`src/rtl/fft16_pkg.sv`:
```
// Shared definitions for the 16-point FFT front end: frame length, default
// sample width and the frame loader state encoding.
package fft16_pkg;

    localparam int FFT16_LEN   = 16;
    localparam int FFT16_N     = 18;
    localparam int FFT16_IDX_W = 4;

    typedef enum logic [1:0] {
        FILL = 2'd0,
        RUN  = 2'd1,
        GAP  = 2'd2
    } loader_state_t;

endpackage

```
`src/rtl/fft16_sample_bank.sv`:
```
// One 16-entry complex sample store: indexed write port, whole frame visible
// as flat real/imaginary buses. Contents are deliberately not reset.
module fft16_sample_bank
    import fft16_pkg::*;
#(
    parameter int N = FFT16_N
) (
    input  logic                     clk,
    input  logic                     wr_en,
    input  logic [FFT16_IDX_W-1:0]   wr_idx,
    input  logic [N-1:0]             wr_re,
    input  logic [N-1:0]             wr_im,
    output logic [FFT16_LEN*N-1:0]   rd_re,
    output logic [FFT16_LEN*N-1:0]   rd_im
);

    logic [N-1:0] mem_re [FFT16_LEN];
    logic [N-1:0] mem_im [FFT16_LEN];

    always_ff @(posedge clk) begin
        if (wr_en) begin
            mem_re[wr_idx] <= wr_re;
            mem_im[wr_idx] <= wr_im;
        end
    end

    for (genvar k = 0; k < FFT16_LEN; k++) begin : g_rd
        assign rd_re[k*N +: N] = mem_re[k];
        assign rd_im[k*N +: N] = mem_im[k];
    end

endmodule

```
`src/rtl/fft16_frame_loader.sv`:
```
// Collects 16 streamed complex samples into a frame and runs the level-sensitive
// start/done handshake of fft_16point. FFT16_LOADER_PINGPONG_EN adds a second bank.
module fft16_frame_loader
    import fft16_pkg::*;
#(
    parameter int N = FFT16_N
) (
    input  logic                     clk,
    input  logic                     rst,
    input  logic                     s_valid,
    output logic                     s_ready,
    input  logic signed [N-1:0]      s_re,
    input  logic signed [N-1:0]      s_im,
    output logic [FFT16_LEN*N-1:0]   frame_re,
    output logic [FFT16_LEN*N-1:0]   frame_im,
    output logic                     fft_start,
    input  logic                     fft_done,
    output logic                     frame_done,
    output logic [15:0]              frame_cnt
);

    loader_state_t              state;
    loader_state_t              state_next;
    logic [FFT16_IDX_W-1:0]     wr_idx;
    logic                       accept;
    logic                       last_sample;

    assign accept      = s_valid && s_ready;
    assign last_sample = accept && (wr_idx == 4'd15);

`ifdef FFT16_LOADER_PINGPONG_EN
    // bank names the running bank in RUN/GAP and the filling bank in FILL
    logic                       bank;
    logic                       other_full;
    logic                       wr_bank;
    logic [FFT16_LEN*N-1:0]     rd_re0, rd_im0, rd_re1, rd_im1;

    assign wr_bank = (state == FILL) ? bank : ~bank;

    fft16_sample_bank #(.N(N)) u_bank0 (
        .clk    (clk),
        .wr_en  (accept && !wr_bank),
        .wr_idx (wr_idx),
        .wr_re  (s_re),
        .wr_im  (s_im),
        .rd_re  (rd_re0),
        .rd_im  (rd_im0)
    );

    fft16_sample_bank #(.N(N)) u_bank1 (
        .clk    (clk),
        .wr_en  (accept && wr_bank),
        .wr_idx (wr_idx),
        .wr_re  (s_re),
        .wr_im  (s_im),
        .rd_re  (rd_re1),
        .rd_im  (rd_im1)
    );

    assign frame_re = bank ? rd_re1 : rd_re0;
    assign frame_im = bank ? rd_im1 : rd_im0;
    assign s_ready  = (state == FILL) || !other_full;

    always_ff @(posedge clk) begin
        if (rst) begin
            bank       <= 1'b0;
            other_full <= 1'b0;
        end else if (state == GAP) begin
            bank       <= ~bank;
            other_full <= 1'b0;
        end else if (last_sample && state != FILL) begin
            other_full <= 1'b1;
        end
    end
`else
    fft16_sample_bank #(.N(N)) u_bank (
        .clk    (clk),
        .wr_en  (accept),
        .wr_idx (wr_idx),
        .wr_re  (s_re),
        .wr_im  (s_im),
        .rd_re  (frame_re),
        .rd_im  (frame_im)
    );

    assign s_ready = (state == FILL);
`endif

    always_comb begin
        state_next = state;
        case (state)
            FILL: if (last_sample) state_next = RUN;
            RUN:  if (fft_done)    state_next = GAP;
            GAP: begin
                state_next = FILL;
`ifdef FFT16_LOADER_PINGPONG_EN
                if (other_full || last_sample) state_next = RUN;
`endif
            end
            default: state_next = FILL;
        endcase
    end

    // start/done outputs are registered copies of the next state, so start
    // drops on the same edge that leaves RUN (including the reset edge)
    always_ff @(posedge clk) begin
        if (rst) begin
            state      <= FILL;
            wr_idx     <= '0;
            fft_start  <= 1'b0;
            frame_done <= 1'b0;
            frame_cnt  <= '0;
        end else begin
            state      <= state_next;
            fft_start  <= (state_next == RUN);
            frame_done <= (state_next == GAP);
            if (accept)
                wr_idx <= wr_idx + 4'd1;
            if (state == RUN && state_next == GAP)
                frame_cnt <= frame_cnt + 16'd1;
        end
    end

endmodule

```
`config.mk`:
```
export PLATFORM = ihp-sg13g2
export DESIGN_NAME = fft16_frame_loader
export DESIGN_NICKNAME = d
export VERILOG_FILES = /design/src/rtl/fft16_pkg.sv /design/src/rtl/fft16_sample_bank.sv /design/src/rtl/fft16_frame_loader.sv
export SDC_FILE = /design/constraint.sdc
export NUM_CORES = 1
export LEC_CHECK = 0
export BUFFER_PORTS_ARGS = -buffer_cell sg13g2_buf_4
export CORE_MARGIN = 20
export CORE_UTILIZATION = 48
export DETAILED_ROUTE_END_ITERATION = 12
export HOLD_SLACK_MARGIN = 0.12
export PLACE_DENSITY = 0.78
export RECOVER_POWER = 100
export REMOVE_ABC_BUFFERS = 1
export SYNTH_ARGS = -nofsm -noshare
export SYNTH_HDL_FRONTEND = slang
export SYNTH_SLANG_ARGS = --single-unit
```
`constraint.sdc`:
```
create_clock -name clk -period 1.3 [get_ports clk]
set_input_delay 0.065 -clock clk [delete_from_list [all_inputs] [get_ports clk]]
set_output_delay 0.065 -clock clk [all_outputs]
set_load 0.02 [all_outputs]
```
==> impl_metrics.csv, run 1 <==
group,metric,value,unit
route,metal4_length,2.03,mm
run_status,status,"complete, but fails checks",
layout,antennaDiodeCount,0,
floorplan,die_w,338,um
pwr,p_per_area,793,nW/um2
floorplan,coreArea,87900,um2
grt,grt_antenna_before_repair,0,
sta,finalMaxSlewViolations,0,
synthesis,yosys_warnings,1,
route,drc,0,
route,wl_per_cell,38.2,um
critical_path,worstReg2RegStart,"state[0]$_SDFF_PP0_",
route,drtPass1Iterations,5,
grt,grt_pass1_vias,16600,
route,antenna_left,0,
placed_design,post-place-ws,-0.127,ns
sta,slew_headroom,89.4,%
sta,worst_hold_slack,0.248,ns
route,route.metal3.wl,50.8,mm
placed_design,portBuffers,634,
grt,grt.overflow.total,0,
critical_path,critPathLaunchType,"flop",
synthesis,synthDistinctLibCells,28,
cts,cts.sinks,598,
sta,fin_crit,1.46,ns
route,num_vias,15600,
critical_path,crit_type,"reg -> reg",
cts,root_buffer,"buf_16",
sta,clock.fmax,686,MHz
synthesis,synth_cells,1430,
worst_hold_path,hold_end,"wr_idx[2]$_SDFFE_PP0P_",
critical_path,critPathCaptureType,"flop",
critical_path,r2r_cells,9,
synthesis,synth.yosys.seq_area_share,68.6,%
critical_path,crit_chain,"or2_2 -> buf_8 -> nor4_2 -> buf_2 -> nand3_1 -> buf_2 -> buf_8 -> buf_4 -> mux2_1",
placed_design,place.gp.congestion,0.617,
sta,tightest_slew,0.266,ns
sta,rsz0062_at_grt,"true",
floorplan,start_util,48.6,%
layout,syn2layout_area_growth,40.9,%
critical_path,cp.arrival,1.68,ns
placed_design,dp_hpwl,86.5,mm
flow_run,maxCapViolCount,0,
cts,numCtsBuffers,92,
layout,drive_above_1_share,10.4,%
floorplan,die_area,114000,um2
worst_hold_path,min_path_type,"in -> reg",
route,vias_per_cell,5.34,
grt,grt_first_pass_wirelength,152,mm
synthesis,syn-cell-area,42700,um2
worst_hold_path,worstHoldPathCells,6,
grt,grt_util_all_layers,12.2,%
pwr,leakagePower,2280,nW
critical_path,crit_required,1.53,ns
worst_hold_path,worstHoldStart,"s_valid",
cts,clk_latency,0.35,ns
critical_path,crit_path_top_delay_cell,"nand3_1",
sta,setup_tns,-7.77,ns
critical_path,max_stage_delay,0.19,ns
floorplan,io_pins,635,
critical_path,cp_max_fo,5,
floorplan,tapCellCount,0,
sta,worst_slack,-0.157,ns
pwr,p_total,47.8,mW
sta,hold_viol_final,0,
route,routed_wl,111,mm
synthesis,ys_ff_latch,598,
synthesis,avgSynthCellArea,29.9,um2
sta,worst_clock_skew,0.0273,ns
pwr,ir_worst_vdd,9530,uV
sta,setup_viol,238,
grt,grt_max_degree,17,
sta,period_share,112,%
sta,drv_fanout,1,
cts,h-tree-depth,4,
cts,cts_tree,"done",
critical_path,r2r-end,"u_bank.mem_re[8][5]$_DFFE_PP_",
route,drt_iter0_markers,729,
route,route.layer.metal2.wl,58.5,mm
cts,path_clk_slew,0.02,ns
layout,post-route-util,68.5,%
cts,clockBufferDepth,3,
critical_path,r2r_slack,-0.16,ns
floorplan,rows,78,
floorplan,die_h,338,um
run_status,violations,"fanout limit, setup timing",
layout,nNetsFinal,2950,
[critical path: cells and delay by family (launching register included)]
kind | cells | cell delay (ns)
flops | 1 | 0.17
buf+inv | 5 | 0.58
mux | 1 | 0.15
simple gates | 3 | 0.45
[cell usage after synthesis]
master      n  area share, %
inv_1       5          0.064
inv_8       1          0.042
nand4_1     4           0.10
a21oi_1     4          0.085
xnor2_1     7           0.24
and3_1      1          0.030
dfrbpq_1  598             69
or4_1       1          0.034
mux2_1    584             25
tiehi       1          0.017
nand3b_1    3          0.089
or2_1       3          0.064
buf_4      32            1.1
nor2_1     26           0.44
nor4_1      2          0.051
nor3_2      3           0.11
buf_1      78            1.3
nor4_2      2           0.10
nand3_1     9           0.19
o21ai_1     2          0.042
nor2b_1     9           0.19
nand2b_1    2          0.042
and2_1      3          0.064
buf_2       2          0.042
xor2_1      2          0.068
nand2_1     9           0.15
nor3_1      3          0.064
buf_8      34            1.9
[state kept, by name, indices dropped and copies added, names as in the netlist]
register / flops
state: 1
frame_cnt: 16
u_bank.mem_im: 288
u_bank.mem_re: 288
frame_done: 1
wr_idx: 4
[cell families (layout without fill, tap and decap cells)]
kind of cell	after synthesis	in the layout	share of synthesized area (%)
flip-flops	598	598	68.6
AO/OA/AOI/OAI	6	6	0.127
multiplexers	584	584	24.8
XOR/XNOR	9	9	0.306
other	1	598	0.0170
buffers and inverters	152	1039	4.44
AND/OR/NAND/NOR	80	80	1.73
[cell type report]
type                    count  area (um2)
flip-flops and latches    598       29300
repair buffers            935       10600
tie cells                 598        4340
multi-input cells         679       11500
clock buffers              97        4400
fillers                  3667       27700
inverters                   6        45.4
clock inverters             1        7.26
[where the power goes]
group | total [mW] | internal, mW | switching, mW
clock network | 16.3 | 10.8 | 5.46
logic | 3.93 | 1.54 | 2.39
registers | 27.5 | 26.9 | 0.596
total | 47.8 | 39.3 | 8.45
[what timing repair did]
| item | in CTS | in global routing |
|---|---|---|
| pin swaps | 10 | 12 |
| setup endpoints to repair | 287 | 324 |
| endpoints found under the hold margin | 534 | 0 |
| hold buffers | 40 | 0 |
| gates resized for setup | 56 | 47 |
| setup buffers | 11 | 31 |
[stage by stage]
stage                     area (um2)  std cells
final                          60200       2914
after global placement         57800       2736
after CTS                      63600       2884
after global routing           60200       2914
after detailed placement       57800       2736
after floorplan                45200       1881
[cell usage in the layout, fill, tap and decap left out, types with 2 or more instances in the layout]
| cell type | instances |
|---|---|
| buf_1 | 702 |
| dfrbpq_1 | 598 |
| tiehi | 598 |
| mux2_1 | 584 |
| buf_16 | 147 |
| buf_8 | 67 |
| buf_4 | 54 |
| dlygate4sd3_1 | 40 |
| buf_2 | 22 |
| nor2_1 | 21 |
| nand3_1 | 9 |
| nor2b_1 | 9 |
| nand2_1 | 8 |
| xnor2_1 | 7 |
| inv_1 | 5 |
| nor2_2 | 5 |
| nand4_1 | 4 |
| a21oi_1 | 4 |
| nor3_2 | 3 |
| nand3b_1 | 3 |
| and2_1 | 3 |
| nor3_1 | 3 |
| nor4_2 | 2 |
| nand2b_1 | 2 |
| or2_1 | 2 |
| xor2_1 | 2 |
| o21ai_1 | 2 |
| nor4_1 | 2 |
[routing by layer]
layer	GRT usage [%]	vias to the layer above	part of all wire, %
Metal1	-	7835	-
Metal2	29.2	7490	53
Metal3	20.3	245	46
Metal4	0.152	4	1.8
Metal5	0	-	0.084
[worst max-delay path by stage]
stage	endpoint	from	slack (ns)	cells past startpoint
floorplan	u_bank.mem_im[11][0]$_DFFE_PP_	frame_done$_SDFF_PP0_	-1.09	5
global placement	u_bank.mem_im[4][16]$_DFFE_PP_	frame_done$_SDFF_PP0_	-0.10	7
detailed placement	u_bank.mem_re[4][8]$_DFFE_PP_	frame_done$_SDFF_PP0_	-0.13	7
CTS	u_bank.mem_re[0][14]$_DFFE_PP_	state[0]$_SDFF_PP0_	-0.07	8
global route	u_bank.mem_re[8][13]$_DFFE_PP_	frame_done$_SDFF_PP0_	-0.12	8
finish	u_bank.mem_re[8][5]$_DFFE_PP_	state[0]$_SDFF_PP0_	-0.16	9
(Power assumes the default switching activity.)
==> inputs of run 2 (changes only) <==
Settings changed: BUFFER_PORTS_ARGS -buffer_cell sg13g2_buf_4 to default, CORE_UTILIZATION 48 to 55, DONT_BUFFER_PORTS from default to 1.
==> run 2 against run 1 <==
Compared with the run above:
- non-clock buffer count fell by 590
- register-to-register slack better by 0.02 ns
- setup slack improved by 0.019 ns
- the run ends with hold timing, fanout limit, setup timing unresolved
- power is 1.6% lower
- critical path depth shrank 1
- sequential power grew 5%
- clock skew is 0.020 ns lower
- core utilization grew 5.3 points
- global-route usage rose by 0.12 points
- clock power hardly changed
- sequential share of layout area increased by 3.0 points
==> impl_metrics.csv, run 2 (synthesis gave the netlist of run 1 again) <==
group,metric,value,unit
pwr,p_per_area,829,nW/um2
sta,slew_headroom,88.0,%
critical_path,crit_path_top_delay_cell,"or2_2",
floorplan,start_util,55.6,%
floorplan,rows,73,
floorplan,die_area,102000,um2
cts,cts_hold_buf,43,
sta,setup_tns,-12.25,ns
cts,path_clk_slew,0.02,ns
worst_hold_path,worstHoldPathCells,1,
layout,layout_common_cells,"598 x tiehi, 597 x dfrbpq_1, 584 x mux2_1",
layout,layout_commonest_cell,"tiehi",
cts,cts_tree,"done",
grt,grt_max_degree,31,
route,wl_per_cell,45.4,um
placed_design,post-place-ws,-0.112,ns
sta,worst_slack,-0.138,ns
grt,grt_first_pass_wirelength,136,mm
sta,tightest_slew,0.301,ns
critical_path,worstReg2RegStart,"frame_done$_SDFF_PP0_",
critical_path,crit_type,"reg -> reg",
route,routed_wl,106,mm
sta,worst_hold_slack,-0.125,ns
layout,nNetsFinal,2360,
sta,worst_clock_skew,0.00718,ns
critical_path,critPathLaunchType,"flop",
route,num_vias,13800,
placed_design,dp_hpwl,76.2,mm
placed_design,placed_cell_area,48000,um2
critical_path,r2r-end,"u_bank.mem_im[4][13]$_DFFE_PP_",
sta,clock.fmax,695,MHz
placed_design,dp_cells,2041,
critical_path,cp_common_cell,"buf_2",
grt,grt.overflow.total,0,
sta,setup_viol,338,
route,drt_iter0_markers,717,
floorplan,coreArea,76800,um2
critical_path,r2r_cells,8,
cts,root_buffer,"buf_16",
sta,finalMaxSlewViolations,0,
layout,stdcell_area,56700,um2
layout,nFillCells,2559,
critical_path,crit_chain,"or2_2 -> nor4_2 -> buf_2 -> nand3b_1 -> buf_2 -> buf_16 -> buf_2 -> mux2_1",
route,antenna_left,0,
layout,antennaDiodeCount,0,
route,drtPass1Iterations,4,
cts,cts.sinks,598,
cts,numCtsBuffers,92,
run_status,violations,"hold timing, fanout limit, setup timing",
floorplan,io_pins,635,
critical_path,max_stage_delay,0.19,ns
floorplan,die_h,319,um
cts,clockBufferDepth,3,
flow_run,maxCapViolCount,0,
worst_hold_path,worstHoldStart,"s_im[5]",
cts,clk_latency,0.32,ns
floorplan,tapCellCount,0,
worst_hold_path,hold_end,"u_bank.mem_im[11][5]$_DFFE_PP_",
critical_path,crit_required,1.50,ns
run_status,status,"complete, but fails checks",
grt,grt_antenna_before_repair,0,
layout,syn2layout_area_growth,32.7,%
route,drc,0,
layout,post-route-util,73.8,%
pwr,ir_worst_vdd,17700,uV
grt,grt_util_all_layers,12.3,%
route,vias_per_cell,5.93,
sta,hold_viol_final,16,
critical_path,cp.arrival,1.63,ns
sta,rsz0062_at_grt,"true",
sta,fin_crit,1.44,ns
critical_path,r2r_slack,-0.14,ns
pwr,leakagePower,1860,nW
layout,drive_above_1_share,12.3,%
critical_path,critPathCaptureType,"flop",
layout,fin_cells,2324,
worst_hold_path,min_path_type,"in -> reg",
floorplan,die_w,319,um
cts,h-tree-depth,4,
layout,reg.largest.list,"u_bank.mem_im x288, u_bank.mem_re x288, frame_cnt x16",
placed_design,place.gp.congestion,0.616,
critical_path,cp_max_fo,6,
sta,period_share,111,%
placed_design,portBuffers,0,
sta,drv_fanout,1,
grt,grt_pass1_vias,13600,
==> run 2: power by group <==
part	switching, mW	internal (mW)
Sequential	2.00	27.0
Clock	5.40	10.8
Combinational	0.783	1.05
Total	8.18	38.8
==> run 2: through the flow <==
stage | hold WS [ns] | total power, mW
floorplan | 0.118 | 29.5
global placement | 0.143 | 30.3
detailed placement | 0.144 | 30.4
CTS | -0.176 | 46.7
global route | -0.180 | 47.9
finish | -0.125 | 47.0
==> run 2: what timing repair did <==
item,4_1_cts,5_1_grt
setup buffers,26,41
pin swaps,10,15
setup endpoints to repair,395,557
hold endpoints to repair,598,16
cloned,0,0
resized for setup,63,161
==> run 2: worst max-delay path: cells and delay by family (launching register included) <==
kind | cells | cell delay [ns]
flops | 1 | 0.18
buf+inv | 4 | 0.47
mux | 1 | 0.15
simple gates | 3 | 0.51
==> run 2: how the worst max path moves through the flow <==
| stage | from | to | cells past startpoint |
|---|---|---|---|
| 2_1_floorplan | frame_done$_SDFF_PP0_ | u_bank.mem_im[11][0]$_DFFE_PP_ | 5 |
| 3_3_place_gp | frame_done$_SDFF_PP0_ | u_bank.mem_im[1][1]$_DFFE_PP_ | 6 |
| 3_5_place_dp | frame_done$_SDFF_PP0_ | u_bank.mem_re[4][1]$_DFFE_PP_ | 6 |
| 4_1_cts | state[0]$_SDFF_PP0_ | u_bank.mem_im[4][5]$_DFFE_PP_ | 8 |
| 5_1_grt | frame_done$_SDFF_PP0_ | u_bank.mem_im[4][5]$_DFFE_PP_ | 8 |
| 6_report | frame_done$_SDFF_PP0_ | u_bank.mem_im[4][13]$_DFFE_PP_ | 8 |
==> run 2: per-layer routing <==
layer,routed length (um),GRT usage [%]
Metal5,49,0
Metal3,47200,20.1
Metal2,55500,30.0
Metal4,2730,0.184
==> run 2: cell type report <==
| type | instances | area (um2) | share of cell area [%] |
|---|---|---|---|
| Tie cell | 598 | 4340 | 7.65 |
| Multi-Input combinational cell | 679 | 11600 | 20.4 |
| Inverter | 6 | 45.4 | 0.0800 |
| Timing Repair Buffer | 345 | 7060 | 12.4 |
| Clock buffer | 97 | 4400 | 7.76 |
| Sequential cell | 598 | 29300 | 51.7 |
| Clock inverter | 1 | 7.26 | 0.0128 |
==> inputs of run 3 (changes only) <==
Settings changed: CORE_ASPECT_RATIO from default to 1.2.
==> run 3 against run 2 <==
Compared with the run above:
- the flow finishes with violations (fanout limit, setup timing)
- non-clock buffer count decreased by 26
- worst hold slack gained 0.32 ns
- combinational power is 4% lower
- clock-buffer cell count is the same
- core utilization decreased by 1.5 points
- maximum frequency up 2.1%
- critical path type unchanged
- critical endpoint is now u_bank.mem_im[12][1]$_DFFE_PP_
==> impl_metrics.csv, run 3 (synthesis gave the netlist of run 1 again) <==
group,metric,value,unit
sta,slew_headroom,84.1,%
sta,finalMaxSlewViolations,0,
critical_path,crit_path_top_delay_cell,"nand3_1",
sta,rsz0062_at_grt,"true",
route,antenna_left,0,
critical_path,crit_type,"reg -> reg",
route,drt_iter0_markers,711,
cts,numCtsBuffers,92,
grt,grt_util_all_layers,12.3,%
critical_path,crit_chain,"or2_2 -> buf_2 -> buf_8 -> nor4_2 -> buf_2 -> nand3_1 -> buf_8 -> buf_16 -> mux2_1",
layout,drive_above_1_share,11.6,%
sta,drv_fanout,2,
placed_design,place.gp.congestion,0.599,
run_status,violations,"fanout limit, setup timing",
sta,clock.fmax,710,MHz
layout,syn2layout_area_growth,30.0,%
floorplan,rows,80,
critical_path,cp_max_fo,8,
sta,worst_clock_skew,0.00802,ns
route,wl_per_cell,45.5,um
floorplan,io_pins,635,
route,routed_wl,105,mm
cts,root_buffer,"buf_16",
critical_path,critPathBufInv,5,
sta,period_share,108,%
cts,h-tree-depth,4,
flow_run,maxCapViolCount,0,
floorplan,tapCellCount,0,
critical_path,r2r_slack,-0.11,ns
route,vias_per_cell,5.93,
route,num_vias,13600,
placed_design,post-place-ws,-0.121,ns
sta,setup_viol,344,
pwr,leakagePower,1880,nW
grt,grt.overflow.total,0,
cts,clk_latency,0.33,ns
critical_path,crit_required,1.50,ns
critical_path,cp.arrival,1.61,ns
sta,fin_crit,1.41,ns
critical_path,critPathLaunchType,"flop",
floorplan,start_util,55.6,%
run_status,status,"complete, but fails checks",
grt,grt_pass1_vias,13400,
sta,setup_tns,-14.35,ns
sta,worst_hold_slack,0.192,ns
pwr,ir_worst_vdd,17400,uV
grt,grt_antenna_before_repair,0,
placed_design,portBuffers,0,
layout,antennaDiodeCount,0,
layout,reg.largest.list,"u_bank.mem_im x288, u_bank.mem_re x288, frame_cnt x16",
floorplan,die_h,345,um
grt,grt_first_pass_wirelength,134,mm
grt,grt_max_degree,31,
floorplan,die_w,294,um
critical_path,critPathCaptureType,"flop",
placed_design,dp_cells,2032,
pwr,p_total,47.0,mW
cts,clockBufferDepth,3,
pwr,p_per_area,847,nW/um2
floorplan,die_area,102000,um2
route,drtPass1Iterations,5,
layout,layout_common_cells,"598 x dfrbpq_1, 598 x tiehi, 584 x mux2_1",
critical_path,critPathTopFamily,"buffers and inverters",
route,drc,0,
placed_design,dp_hpwl,76.6,mm
layout,nNetsFinal,2334,
cts,path_clk_slew,0.02,ns
sta,hold_viol_final,0,
cts,cts.sinks,598,
layout,fin_cells,2298,
sta,tightest_slew,0.398,ns
cts,cts_tree,"done",
sta,worst_slack,-0.108,ns
floorplan,coreArea,76800,um2
critical_path,max_stage_delay,0.18,ns
worst_hold_path,min_path_type,"in -> reg",
[run 3: cell count changes in the layout (fill, tap and decap cells not counted), sizes merged]
cell         delta
dlygate4sd3     -2
buf            -24
[run 3: worst paths after layout]
path / from / to / depth (start not counted)
max: frame_done$_SDFF_PP0_ / u_bank.mem_im[12][1]$_DFFE_PP_ / 9
min: s_valid / u_bank.mem_re[10][5]$_DFFE_PP_ / 5
max reg2reg: frame_done$_SDFF_PP0_ / u_bank.mem_im[12][1]$_DFFE_PP_ / 9
min reg2reg: wr_idx[0]$_SDFFE_PP0P_ / wr_idx[0]$_SDFFE_PP0P_ / 3
[run 3: worst register-to-register path, delay by kind of cell (launching register included)]
kind                   cells  stage delay (ns)
muxes                      1             0.14
DFF                        1             0.17
and+or+nand+nor            3             0.44
buffers and inverters      5             0.55
[run 3: report_power, final]
group	internal (mW)	switching [mW]
clock	10.8	5.43
sequential	27.0	2.04
combinational	1.00	0.760
[run 3: per-stage QoR]
stage	area [um2]	utilization [%]
after detailed placement	48000	62.5
after floorplan	45200	-
after global placement	48000	62.5
final	55500	72.3
after CTS	53900	70.2
after global routing	55500	72.3
[run 3: timing repair]
item | in CTS | in global routing
pin swaps | 11 | 13
setup buffers | 20 | 30
resized for setup | 60 | 77
setup endpoints to repair | 314 | 499
cloned | 0 | 0
hold buffers | 39 | 1
endpoints found under the hold margin | 598 | 16
[run 3: final cells by class]
cell class	instances	area [um2]
multi-input cells	679	11600
repair buffers	319	5880
tie cells	598	4340
flip-flops and latches	598	29300
clock inverters	1	7.26
inverters	6	45.4
clock buffers	97	4400
fillers	2704	21200
[run 3: per-layer routing]
| layer | share of wire, % | wire length [um] | GRT usage, % |
|---|---|---|---|
| Metal4 | 2.4 | 2500 | 0.376 |
| Metal2 | 54 | 56200 | 30.7 |
| Metal3 | 44 | 45800 | 19.3 |
| Metal5 | 0.022 | 23 | 0 |
